--- src/rtl/seg7_scan_driver.sv ---
// Time-multiplexed scan driver for a 4-digit common-anode seven-segment display.
// The input word is snapshotted once per frame so a frame never mixes two words.
module seg7_scan_driver #(
  parameter int TICKS_PER_DIGIT = 100000,
  parameter int DEAD_TICKS      = 2000
) (
  input  logic        clk,
  input  logic        rst_n,
  input  logic [31:0] sevenSeg,
  input  logic        lz_en,
  input  logic        blank,
  output logic [3:0]  an,
  output logic [7:0]  seg,
  output logic        frame_done
);

  localparam int CW = (TICKS_PER_DIGIT > 1) ? $clog2(TICKS_PER_DIGIT) : 1;
  localparam logic [CW-1:0] CNT_LAST = CW'(TICKS_PER_DIGIT - 1);
  localparam logic [CW-1:0] CNT_DEAD = CW'(DEAD_TICKS);
  localparam logic [7:0]    ZERO_PAT = 8'h81;

  logic [CW-1:0] cnt_q, cnt_d;
  logic [1:0]    idx_q, idx_d;
  logic          primed_q, primed_d;
  logic [31:0]   shw_q, shw_d;
  logic [3:0]    an_q, an_d;
  logic [7:0]    seg_q, seg_d;
  logic          frame_done_q, frame_done_d;

  logic          slot_end;
  logic          frame_wrap;
  logic          dark;
  logic [7:0]    digit_byte [4];
  logic [3:0]    digit_zero;
  logic [3:0]    digit_blanked;

  genvar gi;
  generate
    for (gi = 0; gi < 4; gi++) begin : g_digit
      assign digit_byte[gi] = shw_q[8*gi +: 8];
      assign digit_zero[gi] = (shw_q[8*gi +: 8] == ZERO_PAT);
    end
  endgenerate

  // Blanking cascades from the most significant digit; the lower two always show.
  assign digit_blanked[3] = lz_en && digit_zero[3];
  assign digit_blanked[2] = digit_blanked[3] && digit_zero[2];
  assign digit_blanked[1] = 1'b0;
  assign digit_blanked[0] = 1'b0;

  assign slot_end   = (cnt_q == CNT_LAST);
  assign frame_wrap = slot_end && (idx_q == 2'd3);

  always_comb begin
    cnt_d        = slot_end ? '0 : cnt_q + 1'b1;
    idx_d        = slot_end ? idx_q + 2'd1 : idx_q;
    primed_d     = 1'b1;
    shw_d        = (!primed_q || frame_wrap) ? sevenSeg : shw_q;
    frame_done_d = frame_wrap;
  end

  // The priming edge is kept dark too, so a zero dead time never flashes the reset word.
  always_comb begin
    dark  = blank || !primed_q || (cnt_q < CNT_DEAD) || digit_blanked[idx_q];
    an_d  = 4'hF;
    seg_d = 8'hFF;
    if (!dark) begin
      an_d  = ~(4'b0001 << idx_q);
      seg_d = digit_byte[idx_q];
    end
  end

  always_ff @(posedge clk or negedge rst_n) begin
    if (!rst_n) begin
      cnt_q        <= '0;
      idx_q        <= 2'd0;
      primed_q     <= 1'b0;
      shw_q        <= 32'hFFFF_FFFF;
      an_q         <= 4'hF;
      seg_q        <= 8'hFF;
      frame_done_q <= 1'b0;
    end else begin
      cnt_q        <= cnt_d;
      idx_q        <= idx_d;
      primed_q     <= primed_d;
      shw_q        <= shw_d;
      an_q         <= an_d;
      seg_q        <= seg_d;
      frame_done_q <= frame_done_d;
    end
  end

  assign an         = an_q;
  assign seg        = seg_q;
  assign frame_done = frame_done_q;

endmodule

--- config.mk ---
export PLATFORM = ihp-sg13g2
export DESIGN_NAME = seg7_scan_driver
export DESIGN_NICKNAME = d
export VERILOG_FILES = /design/src/rtl/seg7_scan_driver.sv
export SDC_FILE = /design/constraint.sdc
export NUM_CORES = 1
export LEC_CHECK = 0
export ABC_AREA = 1
export BUFFER_PORTS_ARGS = -buffer_cell sg13g2_buf_1
export CELL_PAD_IN_SITES_DETAIL_PLACEMENT = 1
export CELL_PAD_IN_SITES_GLOBAL_PLACEMENT = 1
export CORE_UTILIZATION = 48
export CTS_CLUSTER_SIZE = 7
export DETAILED_ROUTE_END_ITERATION = 8
export HOLD_SLACK_MARGIN = 0.02
export PLACE_DENSITY_LB_ADDON = 0.1
export REMOVE_ABC_BUFFERS = 1
export SKIP_CTS_REPAIR_TIMING = 1
export SYNTH_ARGS = -nofsm -noshare
export SYNTH_HDL_FRONTEND = slang
export SYNTH_SLANG_ARGS = --single-unit
--- constraint.sdc ---
create_clock -name clk -period 1.8 [get_ports clk]
set_input_delay 0.09 -clock clk [delete_from_list [all_inputs] [get_ports clk]]
set_output_delay 0.09 -clock clk [all_outputs]
set_load 0.02 [all_outputs]
==> impl_metrics.json, run 1 <==
{
  "status": "finished with violations",
  "violations": "max-fanout violations",
  "power.switching_uw": 521,
  "finClkSkew_ps": 3.82,
  "cts.reportedPaths.clkPinSlew_ps": 30,
  "rows": 27,
  "path_class": "register to register",
  "globalplace.congestion": 0.495,
  "yosysSeqAreaShare_pct": 60.2,
  "drt_iter0_markers": 117,
  "end_kind": "register",
  "reg2reg_slack_ps": 250,
  "period_share_pct": 86.3,
  "leakage_nw": 243,
  "synth_commonest_cells": "dfrbpq_1, inv_1, nor2_1",
  "maxCapViolations": 0,
  "coreArea_sq_um": 10700,
  "start_kind": "register",
  "antenna_found_initial": 0,
  "diodes": 0,
  "grt_pass1_wl_um": 15500,
  "cp_cell_sequence": "nand2_2 > nor3_2 > nand2_1 > o21ai_1 > buf_1 > buf_1 > nor2_1 > a21oi_1",
  "cts_tree": "built",
  "num-fill-cells": 716,
  "route.antenna.remaining_nets": 0,
  "yosys-top-cells-area": "dfrbpq_1, nor2_1, inv_1",
  "worstMarginPinSlew_ps": 265,
  "pwr-share-clk_pct": 33.9,
  "grt_max_degree": 17,
  "synthFlopType": "dfrbpq_1",
  "ys_warn_count": 1,
  "cts_buffers": 17,
  "switching_share_pct": 15.9,
  "grt_overflow": 0,
  "ys_ff_latch": 65,
  "clock_latency_ps": 330,
  "cp_data_arrival_time_ps": 1750,
  "root_buffer": "buf_4",
  "dp.cells": 382,
  "grt.total_usage_pct": 7.14,
  "postSynthCellCount": 316,
  "max_freq_mhz": 644,
  "netlist_area_sq_um": 5290,
  "ctsHtreeMaxLevel": 4,
  "critPathMostFrequentCell": "buf_1",
  "taps": 0,
  "yosysMostFrequentCell": "dfrbpq_1",
  "nNetsFinal": 470,
  "drt_first_pass_iters": 4,
  "dp_hpwl_um": 7390,
  "avgSynthCellArea_sq_um": 16.8,
  "die_area_sq_um": 19600,
  "clk_path_buf_depth": 2,
  "yosys.area.top_type": "dfrbpq_1",
  "holdWs_ps": 115,
  "wire_per_inst_um": 22.6,
  "drv_fanout": 1,
  "first_global_vias": 2484,
  "die_x_um": 140,
  "maxSlewHeadroom_pct": 89.4,
  "seqPwrFrac_pct": 61.1,
  "worstPathMaxFanout": 8,
  "route.metal3.wl_um": 4280,
  "setup_viol": 0,
  "die_y_um": 140,
  "required_ps": 2000,
  "metal4_length_um": 125,
  "yosysUniqueCellTypes": 25,
  "setup_tns_ps": 0,
  "drive_gt1_share_pct": 4.70,
  "layout-area-overhead-vs-synth_pct": 26.0,
  "synth.top_cell.area_share_pct": 60.2,
  "peakVddDrop_mv": 4.42,
  "vias": 2380,
  "slowest_delay_ps": 210,
  "ioPinCount": 49,
  "post-route-util_pct": 62.5,
  "slew_violations": 0,
  "post-route-min-period_ps": 1550,
  "min_path_type": "primary input to asynchronous set/reset pin",
  "p_int_mw": 2.76,
  "viasPerCell": 5.32,
  "powerDensity_nw_per_um2": 492,
  "wl_metal2_um": 5690,
  "cts.sinks": 65,
  "hold_viol": 0,
  "p_comb_share_pct": 5.0,
  "drc": 0,
  "slowest_stage": "dfrbpq_1",
  "final_cells": 447,
  "start_util_pct": 49.6,
  "totalWireLength_um": 10100,
  "portBuffers": 48
}
## logic make-up (layout without fill, tap and decap cells)
group / after synthesis / in the layout / synth area share [%]
AOI/OAI and AO/OA: 57 / 57 / 10.4
xor gates and xnor gates: 6 / 6 / 1.65
buffers and inverters: 72 / 203 / 9.87
DFF: 65 / 65 / 60.2
other: 1 / 1 / 0.137
and+or+nand+nor: 115 / 115 / 17.8
## power groups by stage
stage	registers (mW)	logic (mW)	clock network (mW)
after global routing	2.01	0.183	1.21
after detailed placement	2.02	0.119	0
final	2.01	0.163	1.11
after global placement	2.02	0.114	0
after CTS	2.01	0.119	1.14
after floorplan	2.02	0.0586	0
## layer usage
layer / up-vias / share of wire, % / GRT usage (%)
Metal2: 1054 / 56 / 18.5
Metal5: - / 0 / 0
Metal4: 0 / 1.2 / 0
Metal1: 1310 / - / -
Metal3: 16 / 42 / 11.0
## worst max-delay path, delay by kind of cell, from the launching register on
family,cells,cell delay [ps]
buffers and inverters,2,380
AO/OA/AOI/OAI,2,240
flip-flops,1,210
AND/OR/NAND/NOR,4,590
## per-stage QoR
step | total power, mW | worst slack, ps | cell area [sq um]
after floorplan | 2.08 | -648 | 5110
after global placement | 2.14 | 309 | 5660
after detailed placement | 2.14 | 305 | 5660
after CTS | 3.26 | 274 | 6130
after global routing | 3.40 | -33.8 | 6670
final | 3.28 | 246 | 6670
## flip-flops by register name, summed over array words and instances, names as in the netlist
signal,count
shw_q,32
cnt_q,17
seg,8
an,4
idx_q,2
frame_done,1
primed_q,1
## layout by cell type (no fill, tap or decap), types with 2 or more instances in the layout
master / count
nor3_1: 6
nand3_1: 6
nand4_1: 6
a22oi_1: 17
nor3_2: 2
buf_8: 16
nor2b_1: 6
buf_1: 75
dlygate4sd3_1: 33
xnor2_1: 5
nor2_1: 59
nand2_1: 21
o21ai_1: 5
dfrbpq_1: 65
inv_1: 78
a21oi_1: 34
nand2b_1: 2
nor4_1: 2
## path summary, 6_finish.rpt
path / startpoint / endpoint / depth (start not counted)
min reg2reg: cnt_q[1]$_DFF_PN0_ / cnt_q[1]$_DFF_PN0_ / 1
max: cnt_q[0]$_DFF_PN0_ / shw_q[3]$_DFFE_PN1P_ / 8
min in group clk: sevenSeg[18] / shw_q[18]$_DFFE_PN1P_ / 3
max reg2reg: cnt_q[0]$_DFF_PN0_ / shw_q[3]$_DFFE_PN1P_ / 8
max in group asynchronous: rst_n / primed_q$_DFF_PN0_ / 3
min: rst_n / shw_q[13]$_DFFE_PN1P_ / 1
## cell type report
| cell class | instances | area (sq um) | share of cell area (%) |
|---|---|---|---|
| Timing Repair Buffer | 108 | 1080 | 16.2 |
| Clock buffer | 17 | 392 | 5.87 |
| Tie cell | 1 | 7.26 | 0.109 |
| Clock inverter | 15 | 81.6 | 1.22 |
| Inverter | 63 | 343 | 5.14 |
| Sequential cell | 65 | 3180 | 47.7 |
| Multi-Input combinational cell | 178 | 1580 | 23.7 |
No activity file was read; power rests on OpenSTA's default activity.
==> run 2, diff against run 1 <==
ABC_AREA = default   (was 1)
CORE_UTILIZATION = 50   (was 48)
==> impl_metrics.json, run 2 <==
{
  "cpLargestDelayFamily": "simple AND/OR/NAND/NOR gates",
  "setup_viol": 0,
  "synthFlopType": "dfrbpq_1",
  "end_kind": "register",
  "r2r-end": "shw_q[18]$_DFFE_PN1P_",
  "vias": 2386,
  "final_common_cell": "buf_1",
  "dp.cells": 334,
  "rows": 27,
  "synth_mux_area_share_pct": 5.96,
  "yosys.area_share.simple_pct": 17.7,
  "yosys.area.top_type": "dfrbpq_1",
  "yosysUniqueCellTypes": 30,
  "maxCapViolations": 0,
  "coreArea_sq_um": 10600,
  "highest_layer": "Metal4",
  "grt_overflow": 0,
  "reg2reg_depth": 6,
  "dp_hpwl_um": 7860,
  "antenna_found_initial": 0,
  "drt_first_pass_iters": 4,
  "slowest_stage": "dfrbpq_1",
  "mostFrequentLayoutCells": "buf_1, dfrbpq_1, inv_1",
  "cts_tree": "built",
  "cts_buffers": 17,
  "powerDensity_nw_per_um2": 486,
  "maxSlewHeadroom_pct": 84.1,
  "postSynthCellCount": 269,
  "r2r_start": "cnt_q[0]$_DFF_PN0_",
  "die_y_um": 139,
  "final_cells": 398,
  "path_class": "register to register",
  "root_buffer": "buf_4",
  "globalplace.congestion": 0.496,
  "viasPerCell": 5.99,
  "rsz0062_at_grt": "false",
  "grt_pass1_wl_um": 16700,
  "drt_iter0_markers": 127,
  "metal4_length_um": 96,
  "synth_compound_area_share_pct": 7.57,
  "yosysMostFrequentCell": "dfrbpq_1",
  "synth.top_cell.area_share_pct": 58.7,
  "die_area_sq_um": 19400,
  "die_x_um": 139,
  "synth-xor-area-share_pct": 4.02,
  "yosys-top-cells-area": "dfrbpq_1, a22oi_1, nor2b_1",
  "ctsHtreeMaxLevel": 4,
  "grt.total_usage_pct": 7.85,
  "cp_cell_sequence": "and4_1 > nand4_1 > or3_1 > buf_1 > buf_1 > a22oi_1",
  "max_freq_mhz": 652,
  "cts.sinks": 65,
  "cts.reportedPaths.clkPinSlew_ps": 30,
  "diodes": 0,
  "drc": 0,
  "wire_per_inst_um": 27.6,
  "portBuffers": 48,
  "cp_data_arrival_time_ps": 1730,
  "crit_end": "shw_q[18]$_DFFE_PN1P_",
  "cp-startpoint": "cnt_q[0]$_DFF_PN0_",
  "finClkSkew_ps": 2.92,
  "ys_warn_count": 1,
  "ioPinCount": 49,
  "period_share_pct": 85.1,
  "nNetsFinal": 421,
  "totalWireLength_um": 11000,
  "min_path_type": "primary input to register",
  "leakage_nw": 244,
  "first_global_vias": 2523,
  "path_buf_inv": 2,
  "start_kind": "register",
  "route.metal3.wl_um": 4750,
  "netlist_area_sq_um": 5420,
  "drv_fanout": 1,
  "worstMarginPinSlew_ps": 399,
  "route.antenna.remaining_nets": 0,
  "worstPathMaxFanout": 7,
  "slowest_delay_ps": 250,
  "synth_comb_area_leader": "simple AND/OR/NAND/NOR gates",
  "grt_max_degree": 17,
  "synth_commonest_cells": "dfrbpq_1, nor2b_1, a22oi_1",
  "start_util_pct": 51.3,
  "crit_cells": 6,
  "post-route-min-period_ps": 1530,
  "setup_tns_ps": 0,
  "ys_ff_latch": 65,
  "hold_viol": 0,
  "yosysSeqAreaShare_pct": 58.7,
  "violations": "max-fanout violations",
  "wl_metal2_um": 6140,
  "reg2reg_slack_ps": 270,
  "clk_path_buf_depth": 2,
  "slew_violations": 0,
  "layout-area-overhead-vs-synth_pct": 25.6,
  "drive_gt1_share_pct": 5.28,
  "avgSynthCellArea_sq_um": 20.2,
  "required_ps": 1990,
  "regMostFlops": "shw_q",
  "critPathMostFrequentCell": "buf_1",
  "status": "finished with violations",
  "largest_reg_flops": 32,
  "taps": 0,
  "clock_latency_ps": 340,
  "peakVddDrop_mv": 3.45
}
## run 2: cell count changes after synthesis, sizes merged, moves of 4 or more
cell	delta
nor2	-50
inv	-39
a21oi	-31
nor2b	+30
a22oi	+15
nand2	-13
mux4	+8
buf	+6
xnor2	+6
nor3	+5
nand4	+4
## run 2: how the worst min path moves through the flow
stage                            start               endpoint  slack (ps)  cells past startpoint
final                            blank       seg[6]$_DFF_PN1_         110                      4
after global routing             rst_n   shw_q[3]$_DFFE_PN1P_         110                      1
after CTS                 sevenSeg[29]  shw_q[29]$_DFFE_PN1P_        -120                      2
after detailed placement  sevenSeg[31]  shw_q[31]$_DFFE_PN1P_         230                      2
after global placement     sevenSeg[6]   shw_q[6]$_DFFE_PN1P_         230                      2
after floorplan           sevenSeg[10]  shw_q[10]$_DFFE_PN1P_         170                      1
## run 2: cell type report
cell class                      instances  area [sq um]
Multi-Input combinational cell        164          1910
Fill cell                             646          3770
Sequential cell                        65          3180
Tie cell                                1          7.26
Timing Repair Buffer                  112          1110
Inverter                               24           131
Clock inverter                         15          81.6
Clock buffer                           17           392
## run 2: worst reg2reg max path: stages, from the launching register on
cell and delay, ps:
dfrbpq_1 250, and4_1 240, nand4_1 210, or3_1 240
buf_1 150, buf_1 170, a22oi_1 130
## run 2: logic make-up (layout without fill, tap and decap cells)
group	after synthesis	count (layout)
XOR/XNOR	15	15
multiplexers	9	9
AND/OR/NAND/NOR	101	101
flip-flops	65	65
AO/OA/AOI/OAI	39	39
buffers and inverters	39	168
other	1	1
## run 2: stage by stage
stage                     setup WS [ps]  cell area, sq um  hold WS, ps  power, mW  util, %
final                               267              6810          107       3.31     64.4
after global routing                175              6810          113       3.43     64.4
after CTS                           321              6290         -117       3.28     59.4
after detailed placement            352              5820          235       2.16     55.0
after global placement              446              5820          230       2.15     55.0
after floorplan                    13.3              5230          170       2.08        -
## run 2: metal layers
layer   vias to the layer above  global-route usage, %
Metal1                     1247                      -
Metal2                     1120                   20.0
Metal3                       19                   12.3
Metal4                        0                      0
Metal5                        -                      0
## run 2: power by group
group          internal, mW  switching (mW)
sequential             1.98          0.0283
clock                 0.695           0.432
combinational         0.103          0.0723
total                  2.78           0.532
==> run 3, diff against run 2 <==
ABC_AREA = 1   (was default)
CORE_ASPECT_RATIO = 0.7   (was default)
CORE_UTILIZATION = 48   (was 50)
==> impl_metrics.json, run 3 (same netlist as run 1, synthesis figures left out) <==
{
  "seqPwrFrac_pct": 61.1,
  "dpl_cell_area_sq_um": 5690,
  "setup_tns_ps": 0,
  "slowest_delay_ps": 190,
  "first_global_vias": 2602,
  "diodes": 0,
  "reg2reg_depth": 10,
  "power.switching_uw": 527,
  "maxSlewHeadroom_pct": 89.8,
  "mostFrequentLayoutCells": "inv_1, buf_1, dfrbpq_1",
  "max_freq_mhz": 676,
  "viasPerCell": 5.57,
  "peakVddDrop_mv": 7.35,
  "leakage_nw": 224,
  "grt_overflow": 0,
  "antenna_found_initial": 0,
  "taps": 0,
  "finalInstanceArea_sq_um": 6700,
  "setup_viol": 0,
  "maxCapViolations": 0,
  "worstPathMaxFanout": 8,
  "final_common_cell": "inv_1",
  "vias": 2505,
  "crit_cells": 10,
  "status": "finished with violations",
  "min_path_type": "primary input to asynchronous set/reset pin",
  "layout-area-overhead-vs-synth_pct": 26.6,
  "coreArea_sq_um": 10400,
  "clock_latency_ps": 330,
  "violations": "max-fanout violations",
  "die_area_sq_um": 19700,
  "slowest_stage": "dfrbpq_1",
  "grt_pass1_wl_um": 16200,
  "cpLargestDelayFamily": "buffers and inverters",
  "die_x_um": 161,
  "drt_first_pass_iters": 6,
  "slew_violations": 0,
  "start_util_pct": 51.0,
  "regMostFlops": "shw_q",
  "largest_reg_flops": 32,
  "hold_viol": 0,
  "pwr-share-clk_pct": 33.8,
  "portBuffers": 48,
  "globalplace.congestion": 0.487,
  "powerDensity_nw_per_um2": 490,
  "grt.total_usage_pct": 7.25,
  "drv_fanout": 1,
  "total_power_mw": 3.29,
  "rows": 22,
  "dp_hpwl_um": 7810,
  "p_comb_share_pct": 5.1,
  "route.antenna.remaining_nets": 0,
  "fin_ws_ps": 321,
  "cts_buffers": 17,
  "cp_cell_sequence": "inv_1 > nand3_1 > nor3_1 > nand2_1 > o21ai_1 > buf_4 > buf_1 > buf_1 > nor2_1 > a21oi_1",
  "path_buf_inv": 4,
  "reg2reg_slack_ps": 320,
  "totalWireLength_um": 11000,
  "cts_tree": "built",
  "worstMarginPinSlew_ps": 256,
  "switching_share_pct": 16.0,
  "nNetsFinal": 473,
  "ctsHtreeMaxLevel": 4,
  "drive_gt1_share_pct": 5.11,
  "post-route-min-period_ps": 1480,
  "drc": 0,
  "p_int_mw": 2.76,
  "drt_iter0_markers": 114,
  "required_ps": 2000,
  "grt_max_degree": 17,
  "holdWs_ps": 77.7,
  "rsz0062_at_grt": "false",
  "cp_data_arrival_time_ps": 1680,
  "cts.reportedPaths.clkPinSlew_ps": 30,
  "start_kind": "register",
  "critPathMostFrequentCell": "buf_1",
  "period_share_pct": 82.1,
  "ioPinCount": 49,
  "clk_path_buf_depth": 2,
  "path_class": "register to register",
  "die_y_um": 123,
  "cts.sinks": 65,
  "place_ws_ps": 337,
  "finClkSkew_ps": 4.90,
  "wire_per_inst_um": 24.5,
  "end_kind": "register",
  "root_buffer": "buf_4"
}
[run 3: cell types whose count changed in the layout (fill, tap and decap cells not counted), sizes merged, moves of 13 or more]
| cell | change |
|---|---|
| a22oi | -15 |
| nor2 | +50 |
| nand2 | +13 |
| nor2b | -30 |
| a21oi | +31 |
| inv | +39 |
[run 3: worst register-to-register path, stage by stage, from the launching register on]
cell	delay, ps
dfrbpq_1	190
inv_1	70
nand3_1	170
nor3_1	140
nand2_1	90
o21ai_1	140
buf_4	150
buf_1	110
buf_1	170
nor2_1	60
a21oi_1	60
[run 3: power by group through the flow]
stage                     Combinational [mW]  Sequential, mW  Clock [mW]
final                                  0.167            2.01        1.11
after global routing                   0.187            2.01        1.20
after CTS                              0.122            2.01        1.13
after detailed placement               0.120            2.02           0
after global placement                 0.115            2.03           0
after floorplan                       0.0586            2.02           0
[run 3: path summary, 6_finish.rpt]
path / to / start
hold / removal: shw_q[27]$_DFFE_PN1P_ / rst_n
min in group clk: shw_q[13]$_DFFE_PN1P_ / sevenSeg[13]
max in group asynchronous: cnt_q[10]$_DFF_PN0_ / rst_n
setup reg to reg: shw_q[12]$_DFFE_PN1P_ / cnt_q[13]$_DFF_PN0_
hold reg to reg: cnt_q[1]$_DFF_PN0_ / cnt_q[1]$_DFF_PN0_
setup / recovery: shw_q[12]$_DFFE_PN1P_ / cnt_q[13]$_DFF_PN0_
[run 3: per-layer routing]
layer   vias up  track usage [%]  routed length, um
Metal2     1159             16.8               5990
Metal4        3                0                148
Metal3       35             12.6               4870
Metal5        -                0                  7
Metal1     1308                -                  -
[run 3: metrics by stage]
stage                     cells  util, %
after floorplan             307        -
after global placement      385     54.8
after detailed placement    385     54.8
after CTS                   417     59.4
after global routing        450     64.6
final                       450     64.6
[run 3: layout make-up]
class | instances | area (sq um)
clock buffers | 17 | 392
clock inverters | 15 | 81.6
fillers | 680 | 3680
inverters | 63 | 343
multi-input cells | 178 | 1580
flip-flops and latches | 65 | 3180
tie cells | 1 | 7.26
repair buffers | 111 | 1110
